**src/rtl/fetch_if_id_stage_pkg.sv**
```systemverilog
// Shared pipeline definitions for the fetch stage and the IF/ID register.
//   fetch_state_e    : fetch FSM states
//   NOP_INSTR        : instruction word written into IF/ID on a bubble
//   DEFAULT_RESET_PC : default PC after reset
//   pc_plus4()       : sequential successor of a PC, wraps modulo 2^32
package pipeline_pkg;

   typedef enum logic [1:0] {
      FETCH   = 2'd0,   // no request outstanding
      WAIT    = 2'd1,   // request outstanding
      HOLD    = 2'd2,   // response buffered while stalled
      DISCARD = 2'd3    // outstanding response must be dropped
   } fetch_state_e;

   localparam logic [31:0] NOP_INSTR        = 32'h0000_0000;
   localparam logic [31:0] DEFAULT_RESET_PC = 32'h0000_0000;

   function automatic logic [31:0] pc_plus4(input logic [31:0] pc);
      return pc + 32'd4;
   endfunction

endpackage

```
**src/rtl/fetch_if_id_stage_if.sv**
```systemverilog
// Instruction-memory request/response bus.
//   imem_req    : request strobe, one cycle per request
//   imem_addr   : request address
//   imem_rvalid : response valid
//   imem_rdata  : instruction word
// master = fetch stage, slave = instruction memory.
interface fetch_if_id_stage_if;

   logic        imem_req;
   logic [31:0] imem_addr;
   logic        imem_rvalid;
   logic [31:0] imem_rdata;

   modport master (
      output imem_req,
      output imem_addr,
      input  imem_rvalid,
      input  imem_rdata
   );

   modport slave (
      input  imem_req,
      input  imem_addr,
      output imem_rvalid,
      output imem_rdata
   );

endinterface

```
**src/rtl/fetch_if_id_stage_if_id_register.sv**
```systemverilog
// IF/ID pipeline register.
//   clock, reset_n       : clock, asynchronous active-low reset
//   load_i               : capture pc_plus4_i / instr_i as a valid entry
//   hold_i               : keep current contents
//   flush_i              : write a bubble; beats load and hold
//   valid_o, pc_plus4_o, instr_o : registered contents
// With none of load/hold/flush asserted a bubble is written.
module if_id_register
   import pipeline_pkg::*;
(
   input  logic        clock,
   input  logic        reset_n,
   input  logic        load_i,
   input  logic        hold_i,
   input  logic        flush_i,
   input  logic [31:0] pc_plus4_i,
   input  logic [31:0] instr_i,
   output logic        valid_o,
   output logic [31:0] pc_plus4_o,
   output logic [31:0] instr_o
);

   logic        valid_q, valid_d;
   logic [31:0] pc_plus4_q, pc_plus4_d;
   logic [31:0] instr_q, instr_d;

   always_comb begin
      valid_d    = 1'b0;
      pc_plus4_d = 32'h0;
      instr_d    = NOP_INSTR;
      if (flush_i) begin
         valid_d    = 1'b0;
      end else if (load_i) begin
         valid_d    = 1'b1;
         pc_plus4_d = pc_plus4_i;
         instr_d    = instr_i;
      end else if (hold_i) begin
         valid_d    = valid_q;
         pc_plus4_d = pc_plus4_q;
         instr_d    = instr_q;
      end
   end

   always_ff @(posedge clock or negedge reset_n) begin
      if (!reset_n) begin
         valid_q    <= 1'b0;
         pc_plus4_q <= 32'h0;
         instr_q    <= NOP_INSTR;
      end else begin
         valid_q    <= valid_d;
         pc_plus4_q <= pc_plus4_d;
         instr_q    <= instr_d;
      end
   end

   assign valid_o    = valid_q;
   assign pc_plus4_o = pc_plus4_q;
   assign instr_o    = instr_q;

endmodule

```
**src/rtl/fetch_if_id_stage.sv**
```systemverilog
// Instruction-fetch stage of the 5-stage MIPS pipeline. Owns the PC, keeps
// at most one instruction-memory request outstanding and drives IF/ID.
//   clock, reset_n             : clock, asynchronous active-low reset
//   ctrl_hazard_pc_write       : 1 = PC may advance
//   ctrl_hazard_if_id_write    : 1 = IF/ID may be written
//   redirect_valid/redirect_pc : taken branch/jump resolved in ID
//   imem                       : instruction-memory bus (master side)
//   if_id_valid/_pc_plus4/_instruction : IF/ID contents
//   bubble_count               : saturating count of bubbles into IF/ID
module fetch_if_id_stage
   import pipeline_pkg::*;
#(
   parameter logic [31:0] RESET_PC = DEFAULT_RESET_PC,
   parameter int          CNT_W    = 16
) (
   input  logic                 clock,
   input  logic                 reset_n,
   input  logic                 ctrl_hazard_pc_write,
   input  logic                 ctrl_hazard_if_id_write,
   input  logic                 redirect_valid,
   input  logic [31:0]          redirect_pc,
   fetch_if_id_stage_if.master  imem,
   output logic                 if_id_valid,
   output logic [31:0]          if_id_pc_plus4,
   output logic [31:0]          if_id_instruction,
   output logic [CNT_W-1:0]     bubble_count
);

   fetch_state_e     state_q, state_d;
   logic [31:0]      pc_q, pc_d;
   logic [31:0]      buf_q, buf_d;
   logic [CNT_W-1:0] cnt_q, cnt_d;

   logic             data_avail;
   logic             accept;
   logic             bubble_wr;
   logic [31:0]      load_instr;

   // An rvalid seen in FETCH or HOLD is a protocol error and is ignored.
   assign data_avail = ((state_q == WAIT) && imem.imem_rvalid) || (state_q == HOLD);
   assign accept     = data_avail && ctrl_hazard_pc_write && ctrl_hazard_if_id_write
                       && !redirect_valid;
   assign load_instr = (state_q == HOLD) ? buf_q : imem.imem_rdata;

   // Same condition under which if_id_register writes a bubble.
   assign bubble_wr  = redirect_valid || (!accept && ctrl_hazard_if_id_write);

   always_ff @(posedge clock or negedge reset_n) begin
      if (!reset_n) begin
         state_q <= FETCH;
         pc_q    <= RESET_PC;
         buf_q   <= NOP_INSTR;
         cnt_q   <= '0;
      end else begin
         state_q <= state_d;
         pc_q    <= pc_d;
         buf_q   <= buf_d;
         cnt_q   <= cnt_d;
      end
   end

   always_comb begin
      state_d = state_q;
      pc_d    = pc_q;
      buf_d   = buf_q;
      case (state_q)
         FETCH: begin
            if (redirect_valid) pc_d = redirect_pc;
            else                state_d = WAIT;
         end
         WAIT: begin
            if (redirect_valid) begin
               pc_d    = redirect_pc;
               // Without the response in hand it is still in flight and must be drained.
               state_d = imem.imem_rvalid ? FETCH : DISCARD;
            end else if (accept) begin
               // Back-to-back: the next request goes out this cycle, so stay in WAIT.
               pc_d = pc_plus4(pc_q);
            end else if (imem.imem_rvalid) begin
               buf_d   = imem.imem_rdata;
               state_d = HOLD;
            end
         end
         HOLD: begin
            if (redirect_valid) begin
               pc_d    = redirect_pc;
               state_d = FETCH;
            end else if (accept) begin
               pc_d    = pc_plus4(pc_q);
               state_d = FETCH;
            end
         end
         DISCARD: begin
            if (redirect_valid)    pc_d    = redirect_pc;
            if (imem.imem_rvalid)  state_d = FETCH;
         end
         default: state_d = FETCH;
      endcase
   end

   always_comb begin
      imem.imem_req  = 1'b0;
      imem.imem_addr = pc_q;
      case (state_q)
         FETCH: imem.imem_req = !redirect_valid;
         WAIT: begin
            if (accept) begin
               imem.imem_req  = 1'b1;
               imem.imem_addr = pc_plus4(pc_q);
            end
         end
         default: imem.imem_req = 1'b0;
      endcase
   end

   // Only bubbles that displace a real instruction, or come from a flush, are counted.
   always_comb begin
      cnt_d = cnt_q;
      if (bubble_wr && (if_id_valid || redirect_valid) && (cnt_q != {CNT_W{1'b1}}))
         cnt_d = cnt_q + {{(CNT_W-1){1'b0}}, 1'b1};
   end

   assign bubble_count = cnt_q;

   if_id_register u_if_id (
      .clock      (clock),
      .reset_n    (reset_n),
      .load_i     (accept),
      .hold_i     (!ctrl_hazard_if_id_write),
      .flush_i    (redirect_valid),
      .pc_plus4_i (pc_plus4(pc_q)),
      .instr_i    (load_instr),
      .valid_o    (if_id_valid),
      .pc_plus4_o (if_id_pc_plus4),
      .instr_o    (if_id_instruction)
   );

endmodule

```
**src/flat_wrapper.sv**
```systemverilog
// flat-port wrapper written by rule: the top's interface ports become plain ports
module fetch_if_id_stage_flat import pipeline_pkg::*;
#(
   parameter logic [31:0] RESET_PC = DEFAULT_RESET_PC,
   parameter int          CNT_W    = 16
)
  (clock, reset_n, ctrl_hazard_pc_write, ctrl_hazard_if_id_write, redirect_valid, redirect_pc, if_id_valid, if_id_pc_plus4, if_id_instruction, bubble_count, imem_imem_req, imem_imem_addr, imem_imem_rvalid, imem_imem_rdata);
  fetch_if_id_stage_if imem_i ();
  input  logic clock;
  input  logic reset_n;
  input  logic ctrl_hazard_pc_write;
  input  logic ctrl_hazard_if_id_write;
  input  logic redirect_valid;
  input  logic [31:0] redirect_pc;
  output logic if_id_valid;
  output logic [31:0] if_id_pc_plus4;
  output logic [31:0] if_id_instruction;
  output logic [CNT_W-1:0] bubble_count;
  output wire logic [$bits(imem_i.imem_req)-1:0] imem_imem_req;
  output wire logic [$bits(imem_i.imem_addr)-1:0] imem_imem_addr;
  input wire logic [$bits(imem_i.imem_rvalid)-1:0] imem_imem_rvalid;
  input wire logic [$bits(imem_i.imem_rdata)-1:0] imem_imem_rdata;
  assign imem_imem_req = imem_i.imem_req;
  assign imem_imem_addr = imem_i.imem_addr;
  assign imem_i.imem_rvalid = imem_imem_rvalid;
  assign imem_i.imem_rdata = imem_imem_rdata;
  fetch_if_id_stage #(.RESET_PC(RESET_PC), .CNT_W(CNT_W)) u_core (.clock(clock), .reset_n(reset_n), .ctrl_hazard_pc_write(ctrl_hazard_pc_write), .ctrl_hazard_if_id_write(ctrl_hazard_if_id_write), .redirect_valid(redirect_valid), .redirect_pc(redirect_pc), .imem(imem_i), .if_id_valid(if_id_valid), .if_id_pc_plus4(if_id_pc_plus4), .if_id_instruction(if_id_instruction), .bubble_count(bubble_count));
endmodule
```
**config.mk**
```make
export PLATFORM = asap7
export DESIGN_NAME = fetch_if_id_stage_flat
export DESIGN_NICKNAME = d
export VERILOG_FILES = /design/src/rtl/fetch_if_id_stage_pkg.sv /design/src/rtl/fetch_if_id_stage_if.sv /design/src/rtl/fetch_if_id_stage_if_id_register.sv /design/src/rtl/fetch_if_id_stage.sv /design/src/flat_wrapper.sv
export SDC_FILE = /design/constraint.sdc
export NUM_CORES = 1
export LEC_CHECK = 0
export BUFFER_PORTS_ARGS = -buffer_cell BUFx4_ASAP7_75t_R
export CORE_MARGIN = 1
export CORE_UTILIZATION = 51
export CORNER = TC
export CTS_CLUSTER_SIZE = 40
export DETAILED_ROUTE_END_ITERATION = 7
export PLACE_DENSITY = 0.9
export SLEW_MARGIN = 5
export SYNTH_ARGS = -nofsm -noshare
export SYNTH_HDL_FRONTEND = slang
export SYNTH_SLANG_ARGS = --single-unit
```
**constraint.sdc**
```tcl
# times in ps, capacitances in fF
create_clock -name clock -period 320 [get_ports clock]
set_input_delay 16 -clock clock [delete_from_list [all_inputs] [get_ports clock]]
set_output_delay 16 -clock clock [all_outputs]
set_load 1 [all_outputs]
```
# Word-level counts from Yosys, hierarchy flattened
# Index checks and enable logic that the tools add are counted.
# classes
addsub	2
n_mul	0
div	0
n_lt_le_gt_ge	0
n_eq_ne	10
n_shift	0
muxes	25
bitwise	2
reduce_logical	18
# ops
operator	count
$mux W32	10
$pmux W32 S2	1
$add A32 B3 Y32 const B	1
$add A16 B1 Y16 const B	1
$mux W2	8
$ne A16 B16 Y1 const B	1
$pmux W2 S4	1
$logic_and A1 B1 Y1	7
$ne A3 B3 Y1 const B	2
$reduce_and A5 Y1	1
$eq A2 B2 Y1 const B	2
$mux W1	4
$ne A2 B2 Y1 const B	2
$reduce_and A4 Y1	1
$reduce_or A2 Y1	2
$logic_or A1 B1 Y1	3
$ne A3 B2 Y1 const B	1
$reduce_bool A3 Y1	1
$eq A2 B1 Y1 const B	1
$logic_not A1 Y1	2
$logic_not A2 Y1	1
$ne A2 B1 Y1 const B	1
$not A1 Y1	2
$pmux W1 S2	1
# totals
regBits	147
latch_bits	0
ram_bits	0
romBits	0
inputBits	70
output_inout_bits	114
word_cells	64
mem_count	0

# Longest topological paths before layout
# Gate-level depths: netlist of the first run.
# logic_depth
depth_word	11
ltp_mapped	9
mapped_depth_nobuf	6

# Cells and area by module
# Synthesis of the first run repeated with hierarchy kept, for this count alone.
# unflattened
cells_unflattened	845
area_unflattened_um2	122.297
# by_module_without_submodules
mod	n_inst	cells_per_inst	area_per_inst_um2	seq_area_each_um2
fetch_if_id_stage	1	626	85.235	31.085
if_id_register	1	219	37.062	24.640

# Worst setup path after synthesis of the first run
# OpenSTA, ideal clock, no wires.
# synth_timing
path_type	register -> register
start	register u_core.cnt_q[2], in the netlist u_core.bubble_count[2]
end	register u_core.cnt_q[11], in the netlist u_core.bubble_count[11]
setup_ps	25.2
arrival_time_ps	346.2
required_time_ps	294.8
setup_slack_ps	-51.5
path_stages_with_launch	8
n_path_buf	1
period_less_slack_ps	371.5
path_cell_list	DFFASRHQNx1 OR4x1 OR5x1 OR5x1 NAND3x1 BUFx3 OR3x1 XNOR2x1
# synth_between
elab_chain_cells	2
word_cells_on_any_way	3
cone_classes	add/sub (1); eq/ne (1); reduce/logical (1)
# synth_lines
element	line_no	text
start, declared	fetch_if_id_stage.sv:32	logic [CNT_W-1:0] cnt_q, cnt_d;
start signal, assigned	fetch_if_id_stage.sv:58	cnt_q <= cnt_d;
branches (longest 2 deep; another with $add A16 B1 Y16)	--	
# Parallel ways; which one is timed is not known.
# A chain may end at the register's enable or synchronous reset.

# Worst setup path in the final report of the first run
# layout_timing
start	register u_core.pc_q[12]
end	output port imem_imem_addr[30]
# layout_between
elab_chain_cells	3
# layout_lines
element	line_no	text
start, declared	fetch_if_id_stage.sv:30	logic [31:0] pc_q, pc_d;
start signal, assigned	fetch_if_id_stage.sv:56	pc_q <= pc_d;
$add A32 B3 Y32	fetch_if_id_stage_pkg.sv:19	return pc + 32'd4;
$mux W32	--	
$mux W32	fetch_if_id_stage.sv:104	case (state_q)
end, declared	flat_wrapper.sv:20	output wire logic [$bits(imem_i.imem_addr)-1:0] imem_imem_addr;
# Every way passes these cells.

==> flow_summary.yaml, run 1 <==
worst_setup_path:
  crit_type: "reg2out"
  worstPathRequired_ps: 304
  critPathArrivalTime_ps: 412
  end_kind: "primary output"
  crit_path_max_fanout: 4
  critical_path.startpoint_type: "register"
grt:
  grt_ovf: 0
  groute.usage.overall: 0.135
  grt_start_max_net_pins: 65
  wire_length_of_the_first_global_routing_pass_um: 5160
  first_global_vias: 10100
timing:
  final.setup.worst_slack_ps: -108
  fin_setup_tns_ps: -3085
  final.hold.worst_slack_ps: 5.17
  maxSlewHeadroom: 0.195
  final.setup_skew_ps: 5.90
  setup_repair_after_global_routing_missed_its_margin: "yes"
  maxClockFrequency_ghz: 2.34
  finalHoldViolCount: 0
  timing.final.crit_share: 1.34
  timing_max_transition_violations_final: 0
  period_minus_slack_ps: 428
  finalSetupViolations: 79
  slew_worst_pin_ps: 258
synthesis:
  synth_xor_area_frac: 0.0491
  post_synth.cell_area_avg_um2: 0.147
  synth_compound_gate_area_share: 0.237
  combinational_family_with_the_most_area_after_synthesis: "compound AO/OA/AOI/OAI gates"
  netlist_area_um2: 117
  synth_top_flop_cell: "DFFASRHQNx1_ASAP7_75t_R"
  yosysSeqAreaShare: 0.478
  async_reset_ff_frac: 1.00
  synthSimpleGateAreaFrac: 0.161
  synthesized_area_fraction_occupied_by_adder_cells: 0
  synthCells: 794
  yosysWarnings: 1
  ys_types: 33
  synth.ff_latch_count: 147
place:
  dp_cell_count: 1257
  detailed_place.area_um2: 148
  placement.setup.worst_slack_ps: -18.9
  port-buffer-count: 183
  gp_routability_congestion: 0.582
  dp_hpwl_um: 2040
power_and_ir_drop:
  part_of_the_power_in_combinational_logic: 0.456
  ir_worst_vdd_mv: 5.97
  clkPwrFrac: 0.232
  fin_total_pwr_mw: 2.23
  p_int_mw: 1.44
  seq_power_share: 0.312
  power_density_nw_per_um2: 12600
  cellLeakagePower_nw: 151
  p_sw_frac: 0.353
  net-switching-power_mw: 0.786
clocking:
  clock_sink_count: 147
  clock_tree_from_tritoncts: "built"
  cts.htree.levels: 4
  cts.root.buffer_cell: "BUFx4_ASAP7_75t_R"
  worstSkewPairLatency_ps: 86
  cts_made_buffers: 17
  cts-root-to-sink-buffers: 2
  clkTransAtPathRegs_ps: 17
finish:
  final_cells: 1536
  n_antenna_cell: 0
  finalNetCount: 1483
  area.growth.synth_to_final_pct: 51.2
  drive_above_1_share: 0.482
  layout.cell_area.non_filler_um2: 176
  postLayoutCoreUtil: 0.788
floorplanning:
  die_h_um: 17.1
  floorplan.initialDensity: 0.521
  design.die.area_um2: 293
  top_level_ports: 184
  fp.dieW_um: 17.1
  core.rowCount: 55
  placeableCoreArea_um2: 224
drt:
  route.detailed.drc: 0
  dr.pass1.iters: 4
  route.detailed.wl_per_inst_um: 2.29
  drt-total-wl_um: 3520
  drt_iter0_markers: 181
  antenna_violating_nets_post_route: 0
  vias: 10900
  via_density: 7.10
outcome:
  run_status: "finished with violations"
  failing_checks: "negative setup slack"
worst_hold_path:
  holdCritPathClass: "in2async"
run:
  cap_viol_max_count: 0
==> worst max-delay path, cell delays in order (launching register included) <==
cell	delay, ps
DFFASRHQNx1_ASAP7_75t_R	68
OR4x1_ASAP7_75t_R	55
OR5x1_ASAP7_75t_R	64
OR5x1_ASAP7_75t_R	50
OR4x1_ASAP7_75t_R	44
XNOR2x1_ASAP7_75t_R	24
BUFx4f_ASAP7_75t_R	20
==> area by class of cell <==
class	instances	area, um^2
Fill cell	814	47.4
Tie cell	147	6.43
Clock buffer	21	4.02
Tap cell	110	3.21
Inverter	108	4.91
Clock inverter	11	1.72
Timing Repair Buffer	507	47.6
Sequential cell	147	55.7
Multi-Input combinational cell	485	52.7
==> sequential cells by signal (all words and copies together) (netlist names) <==
register / count
u_core.u_if_id.pc_plus4_o: 32
u_core.pc_q: 32
u_core.state_q: 2
u_core.bubble_count: 16
u_core.u_if_id.valid_o: 1
u_core.buf_q: 32
u_core.u_if_id.instr_o: 32
==> power by group through the flow <==
| stage | Clock (mW) | Combinational [mW] | Sequential [mW] |
|---|---|---|---|
| 2_1_floorplan | 0 | 0.524 | 0.715 |
| 3_3_place_gp | 0 | 0.810 | 0.694 |
| 3_5_place_dp | 0 | 0.820 | 0.697 |
| 4_1_cts | 0.516 | 0.959 | 0.688 |
| 5_1_grt | 0.535 | 1.05 | 0.700 |
| 6_report | 0.517 | 1.02 | 0.695 |
==> final timing paths <==
kind                                                     from                            end  slack, ps  cells after the start
worst max-delay path                          u_core.pc_q[12]             imem_imem_addr[30]       -108                      6
worst min-delay path                                  reset_n                u_core.pc_q[12]          5                      5
worst max register to register                u_core.pc_q[12]                u_core.pc_q[27]        -48                      9
worst min register to register  u_core.u_if_id.pc_plus4_o[26]  u_core.u_if_id.pc_plus4_o[26]         58                      1
max in group asynchronous                             reset_n  u_core.u_if_id.pc_plus4_o[28]        200                      5
min in group clock                             redirect_valid                u_core.pc_q[19]          6                      3
==> kinds of logic (layout without fill, tap and decap cells) <==
family / Yosys count / after routing
DFF: 147 / 147
and+or+nand+nor: 207 / 207
other: 1 / 147
xor gates and xnor gates: 35 / 35
AOI/OAI and AO/OA: 243 / 243
buffers and inverters: 161 / 647
==> placed cells by master, fill, tap and decap left out, types with 9 or more instances in the layout <==
master	instances
BUFx2_ASAP7_75t_R	191
BUFx4_ASAP7_75t_R	154
DFFASRHQNx1_ASAP7_75t_R	147
TIEHIx1_ASAP7_75t_R	147
INVx1_ASAP7_75t_R	102
BUFx3_ASAP7_75t_R	101
NAND2x1_ASAP7_75t_R	93
OA21x2_ASAP7_75t_R	58
OAI21x1_ASAP7_75t_R	57
BUFx6f_ASAP7_75t_R	51
AO22x1_ASAP7_75t_R	46
AO21x1_ASAP7_75t_R	37
OR3x1_ASAP7_75t_R	22
AO32x1_ASAP7_75t_R	21
BUFx10_ASAP7_75t_R	20
OR4x1_ASAP7_75t_R	19
XNOR2x2_ASAP7_75t_R	18
AND2x2_ASAP7_75t_R	17
OR2x2_ASAP7_75t_R	15
NOR2x1_ASAP7_75t_R	11
XOR2x2_ASAP7_75t_R	9
==> layer usage <==
metal  track usage  wire length [um]  share of wire
M7               0                 1        0.00028
M6               0                 0              0
M5          0.0456               183          0.052
M4          0.0418               493           0.14
M3           0.294              1860           0.53
M2           0.276               978           0.28
==> synth_stat cells (9+ instances only) <==
library cell,number,area (um^2)
OAI21x1_ASAP7_75t_R,57,6.65
XNOR2x2_ASAP7_75t_R,18,2.89
OR4x1_ASAP7_75t_R,19,1.94
AND2x2_ASAP7_75t_R,17,1.49
NOR2x1_ASAP7_75t_R,15,1.31
BUFx2_ASAP7_75t_R,50,3.65
NAND2x1_ASAP7_75t_R,94,8.22
OA21x2_ASAP7_75t_R,58,5.92
AO21x1_ASAP7_75t_R,39,3.41
DFFASRHQNx1_ASAP7_75t_R,147,55.7
XOR2x2_ASAP7_75t_R,9,1.44
INVx1_ASAP7_75t_R,108,4.72
AO22x1_ASAP7_75t_R,47,6.17
OR2x2_ASAP7_75t_R,16,1.40
AO32x1_ASAP7_75t_R,21,2.45
OR3x1_ASAP7_75t_R,26,2.27
==> what timing repair did <==
action,CTS,global route
hold buffers,183,7
hold endpoints to repair,156,7
endpoints found under the setup margin,60,75
pin swaps,66,45
setup buffers,34,29
gates resized for setup,83,34
cloned,2,0
No activity file was read; power rests on OpenSTA's default activity.
==> run 2: changes to the inputs <==
--- a/config.mk
+++ b/config.mk
@@ -7,11 +7,11 @@
 export LEC_CHECK = 0
 export BUFFER_PORTS_ARGS = -buffer_cell BUFx4_ASAP7_75t_R
 export CORE_MARGIN = 1
-export CORE_UTILIZATION = 51
+export CORE_UTILIZATION = 45
 export CORNER = TC
 export CTS_CLUSTER_SIZE = 40
 export DETAILED_ROUTE_END_ITERATION = 7
-export PLACE_DENSITY = 0.9
+export PLACE_DENSITY = 0.82
 export SLEW_MARGIN = 5
 export SYNTH_ARGS = -nofsm -noshare
 export SYNTH_HDL_FRONTEND = slang
==> flow_summary.yaml, run 2 (synthesis results as in run 1) <==
place:
  dp_hpwl_um: 2080
  placement.setup.worst_slack_ps: -28.9
  port-buffer-count: 183
  gp_routability_congestion: 0.608
timing:
  timing.final.crit_share: 1.38
  period_minus_slack_ps: 440
  final.setup.worst_slack_ps: -120
  slew_worst_pin_ps: 191
  final.setup_skew_ps: 5.91
  finalHoldViolCount: 0
  setup_repair_after_global_routing_missed_its_margin: "yes"
  finalSetupViolations: 83
  timing_max_transition_violations_final: 0
  maxSlewHeadroom: 0.404
  maxClockFrequency_ghz: 2.27
grt:
  grt_start_max_net_pins: 59
  wire_length_of_the_first_global_routing_pass_um: 4960
  first_global_vias: 9820
  grt_ovf: 0
  groute.usage.overall: 0.119
finish:
  most_frequent_cells_in_the_layout: "186 x BUFx2_ASAP7_75t_R, 157 x BUFx4_ASAP7_75t_R, 147 x DFFASRHQNx1_ASAP7_75t_R, 147 x TIEHIx1_ASAP7_75t_R"
  num-fill-cells: 1120
  finalNetCount: 1491
  drive_above_1_share: 0.487
  area.growth.synth_to_final_pct: 53.0
  n_antenna_cell: 0
  layout.cells.most_common: "BUFx2_ASAP7_75t_R"
clocking:
  clock_sink_count: 147
  worstSkewPairLatency_ps: 86
  cts_made_buffers: 17
  clock_tree_from_tritoncts: "built"
  cts.htree.levels: 4
  cts.root.buffer_cell: "BUFx4_ASAP7_75t_R"
  cts-root-to-sink-buffers: 2
  clkTransAtPathRegs_ps: 17
drt:
  via_density: 6.80
  m3WireLength_um: 1640
  drt-total-wl_um: 3300
  route.layer.m2.wl_um: 1020
  antenna_violating_nets_post_route: 0
  dr.pass1.iters: 4
  route.m4.wl_um: 463
  drt_iter0_markers: 279
  route.detailed.drc: 0
  route.detailed.wl_per_inst_um: 2.12
  vias: 10500
power_and_ir_drop:
  ir_worst_vdd_mv: 5.40
  cellLeakagePower_nw: 155
  power_density_nw_per_um2: 12400
  fin_total_pwr_mw: 2.22
worst_setup_path:
  crit_path_max_fanout: 4
  regToRegSetupSlack_ps: -65
  critical_path.startpoint_type: "register"
  crit_type: "reg2out"
  worstPathRequired_ps: 304
  critPathArrivalTime_ps: 424
  end_kind: "primary output"
floorplanning:
  placeableCoreArea_um2: 255
  fp.dieW_um: 18.1
  design.die.area_um2: 328
  floorplan.initialDensity: 0.457
  die_h_um: 18.1
  core.rowCount: 59
  top_level_ports: 184
outcome:
  run_status: "finished with violations"
  failing_checks: "negative setup slack"
run:
  cap_viol_max_count: 0
worst_hold_path:
  holdCritPathClass: "in2reg"
run 2: cell types whose count changed in the layout (fill, tap and decap cells not counted), moves of 3 or more:
cell	before	now
BUFx2_ASAP7_75t_R	191	186
BUFx4_ASAP7_75t_R	154	157
BUFx6f_ASAP7_75t_R	51	58
NAND2x1_ASAP7_75t_R	93	90
NAND2x2_ASAP7_75t_R	1	4
run 2: per-stage QoR:
stage | TNS (ps) | hold WS [ps] | cell area (um^2) | instances | utilization
floorplan | -904 | -5.16 | 123 | 940 | -
global placement | -232 | 34.3 | 149 | 1271 | 0.584
detailed placement | -364 | 35.3 | 149 | 1271 | 0.584
CTS | -2781 | 0.380 | 175 | 1522 | 0.684
global route | -3933 | 0.532 | 178 | 1552 | 0.698
finish | -3505 | 5.32 | 178 | 1552 | 0.698
run 2: final timing paths:
kind | cells past startpoint | to | startpoint
worst min register to register | 1 | u_core.u_if_id.pc_plus4_o[21] | u_core.u_if_id.pc_plus4_o[21]
worst max register to register | 9 | u_core.pc_q[18] | u_core.pc_q[6]
max in group asynchronous | 5 | u_core.u_if_id.pc_plus4_o[15] | reset_n
worst max-delay path | 6 | imem_imem_addr[30] | u_core.pc_q[6]
worst min-delay path | 4 | u_core.pc_q[19] | redirect_pc[19]
min in group asynchronous | 5 | u_core.pc_q[25] | reset_n
run 2: layout make-up:
cell class,count,area [um^2],share of cell area
flip-flops and latches,147,55.7,0.312
tie cells,147,6.43,0.0360
clock inverters,13,2.25,0.0126
repair buffers,515,49.1,0.275
multi-input cells,485,53.0,0.297
well taps,118,3.44,0.0193
inverters,108,4.91,0.0275
clock buffers,19,3.65,0.0204
run 2: routing by layer:
metal	global-route usage	up-vias	share of wire
M1	-	3782	-
M2	0.265	5582	0.31
M3	0.243	981	0.50
M4	0.0352	203	0.14
M5	0.0432	0	0.055
M6	0	0	0
M7	0	-	0
run 2: power by group:
part | switching, mW | internal (mW) | total (mW)
Combinational | 0.437 | 0.578 | 1.02
Sequential | 0.0962 | 0.598 | 0.694
Clock | 0.250 | 0.261 | 0.510
Total | 0.783 | 1.44 | 2.22
run 2: worst max-delay path, stage by stage (launching register included):
cell	delay, ps
DFFASRHQNx1_ASAP7_75t_R	62
OR5x1_ASAP7_75t_R	66
OR5x1_ASAP7_75t_R	60
OR5x1_ASAP7_75t_R	52
OR4x1_ASAP7_75t_R	47
XNOR2x1_ASAP7_75t_R	29
BUFx4f_ASAP7_75t_R	22
run 2: what timing repair did:
action                     in CTS  in global routing
hold endpoints to repair      140                  4
pin swaps                      66                 49
setup buffers                  32                 35
setup endpoints to repair      64                112
gates resized for setup        96                 31
hold buffers                  181                  4
gates cloned                    6                  1
==> run 3: changes to the inputs <==
--- a/config.mk
+++ b/config.mk
@@ -11,7 +11,8 @@
 export CORNER = TC
 export CTS_CLUSTER_SIZE = 40
 export DETAILED_ROUTE_END_ITERATION = 7
-export PLACE_DENSITY = 0.82
+export PLACE_DENSITY = 0.71
+export SKIP_LAST_GASP = 1
 export SLEW_MARGIN = 5
 export SYNTH_ARGS = -nofsm -noshare
 export SYNTH_HDL_FRONTEND = slang
==> flow_summary.yaml, run 3 (synthesis results as in run 1) <==
clocking:
  worstSkewPairLatency_ps: 86
  clock_tree_from_tritoncts: "built"
  cts_made_buffers: 17
  cts.htree.levels: 4
  clock_sink_count: 147
  clkTransAtPathRegs_ps: 18
  cts.root.buffer_cell: "BUFx4_ASAP7_75t_R"
  cts-root-to-sink-buffers: 2
finish:
  layout.cells.most_common: "BUFx2_ASAP7_75t_R"
  most_frequent_cells_in_the_layout: "192 x BUFx2_ASAP7_75t_R, 153 x BUFx4_ASAP7_75t_R, 147 x DFFASRHQNx1_ASAP7_75t_R, 147 x TIEHIx1_ASAP7_75t_R"
  finalNetCount: 1488
  area.growth.synth_to_final_pct: 52.2
  n_antenna_cell: 0
  final_cells: 1549
  num-fill-cells: 1305
  postLayoutCoreUtil: 0.695
  drive_above_1_share: 0.481
power_and_ir_drop:
  cellLeakagePower_nw: 151
  clkPwrFrac: 0.240
  seq_power_share: 0.310
  net-switching-power_mw: 0.788
  p_int_mw: 1.43
  fin_total_pwr_mw: 2.21
  part_of_the_power_in_combinational_logic: 0.450
  p_sw_frac: 0.356
  ir_worst_vdd_mv: 4.67
  power_density_nw_per_um2: 12500
grt:
  grt_ovf: 0
  wire_length_of_the_first_global_routing_pass_um: 4760
  grt_start_max_net_pins: 51
  groute.usage.overall: 0.112
  first_global_vias: 9671
drt:
  route.detailed.drc: 0
  via_density: 6.62
  drt-total-wl_um: 3030
  antenna_violating_nets_post_route: 0
  drt_iter0_markers: 238
  route.detailed.wl_per_inst_um: 1.95
  vias: 10300
  dr.pass1.iters: 4
worst_setup_path:
  critical_path.max_stage_delay_ps: 64
  cp_slowest_cell: "DFFASRHQNx1_ASAP7_75t_R"
  crit_path_max_fanout: 5
  cell_family_contributing_the_most_delay_on_the_critical_path: "simple AND/OR/NAND/NOR gates"
  worstPathRequired_ps: 304
  critPathBufInv: 1
  timing.critical_path.cells: "OR5x1 -> OR5x1 -> OR5x1 -> OR4x1 -> XNOR2x1 -> BUFx4f"
  critical_path.startpoint_type: "register"
  critical_path.most_common_cell: "OR5x1_ASAP7_75t_R"
  crit_type: "reg2out"
  critPathArrivalTime_ps: 413
  end_kind: "primary output"
floorplanning:
  placeableCoreArea_um2: 255
  design.die.area_um2: 328
  die_h_um: 18.1
  floorplan.initialDensity: 0.457
  top_level_ports: 184
  fp.dieW_um: 18.1
  core.rowCount: 59
timing:
  fin_setup_tns_ps: -2884
  timing.final.crit_share: 1.34
  maxSlewHeadroom: 0.455
  maxClockFrequency_ghz: 2.33
  final.hold.worst_slack_ps: -0.568
  setup_repair_after_global_routing_missed_its_margin: "yes"
  slew_worst_pin_ps: 174
  timing_max_transition_violations_final: 0
  final.setup.worst_slack_ps: -109
  period_minus_slack_ps: 429
  finalSetupViolations: 75
  final.setup_skew_ps: 6.16
  finalHoldViolCount: 1
place:
  gp_routability_congestion: 0.560
  port-buffer-count: 183
  dp_hpwl_um: 2050
  dp_cell_count: 1272
run:
  cap_viol_max_count: 0
outcome:
  run_status: "finished with violations"
  failing_checks: "negative hold slack, negative setup slack"
worst_hold_path:
  holdCritPathClass: "in2async"
[run 3: metrics by stage]
step | cell area, um^2 | setup WS (ps) | hold WS (ps)
floorplan | 123 | -44.5 | -5.16
global placement | 149 | -28.3 | 39.4
detailed placement | 149 | -31.4 | 39.8
CTS | 175 | -108 | 0.0722
global route | 177 | -118 | -0.0648
finish | 177 | -109 | -0.568
[run 3: worst reg2reg max path, delay by kind of cell (launching register included)]
family                    cells  stage delay (ps)
and+or+nand+nor               4              183
buffers and inverters         2               36
xor gates and xnor gates      1               21
AOI/OAI and AO/OA             1               42
DFF                           1               64
[run 3: worst paths after layout]
check,from,end,slack [ps],cells after the start
setup / recovery,u_core.pc_q[2],imem_imem_addr[30],-109,6
hold / removal,reset_n,u_core.u_if_id.pc_plus4_o[28],-0.6,5
setup reg to reg,u_core.pc_q[2],u_core.pc_q[28],-33,8
hold reg to reg,u_core.u_if_id.pc_plus4_o[16],u_core.u_if_id.pc_plus4_o[16],57,1
max in group asynchronous,reset_n,u_core.u_if_id.pc_plus4_o[19],239,5
min in group clock,redirect_pc[28],u_core.pc_q[28],3,4
[run 3: layer usage]
metal,vias up,routed length (um),global-route usage
M1,3779,-,-
M2,5541,1070,0.271
M3,805,1440,0.220
M4,130,401,0.0323
M5,0,111,0.0313
M6,0,0,0
M7,-,0,0
[run 3: area by class of cell]
| cell class | count | area, um^2 | area share |
|---|---|---|---|
| multi-input cells | 485 | 52.6 | 0.297 |
| well taps | 118 | 3.44 | 0.0194 |
| clock buffers | 17 | 3.37 | 0.0190 |
| clock inverters | 15 | 3.08 | 0.0173 |
| repair buffers | 512 | 47.9 | 0.270 |
| tie cells | 147 | 6.43 | 0.0362 |
| inverters | 108 | 4.84 | 0.0273 |
| flip-flops and latches | 147 | 55.7 | 0.314 |
[run 3: power groups by stage]
stage	Sequential [mW]	Combinational (mW)	Clock, mW
2_1_floorplan	0.715	0.524	0
6_report	0.687	0.997	0.532
3_3_place_gp	0.694	0.822	0
3_5_place_dp	0.696	0.826	0
5_1_grt	0.693	1.04	0.552
4_1_cts	0.686	0.970	0.535
[run 3: timing repair]
| item | CTS | global route |
|---|---|---|
| pin swaps | 65 | 50 |
| resized for setup | 77 | 27 |
| hold buffers | 192 | 0 |
| hold endpoints to repair | 139 | 0 |
| cloned | 2 | 0 |
| endpoints found under the setup margin | 67 | 79 |
| setup buffers | 38 | 21 |
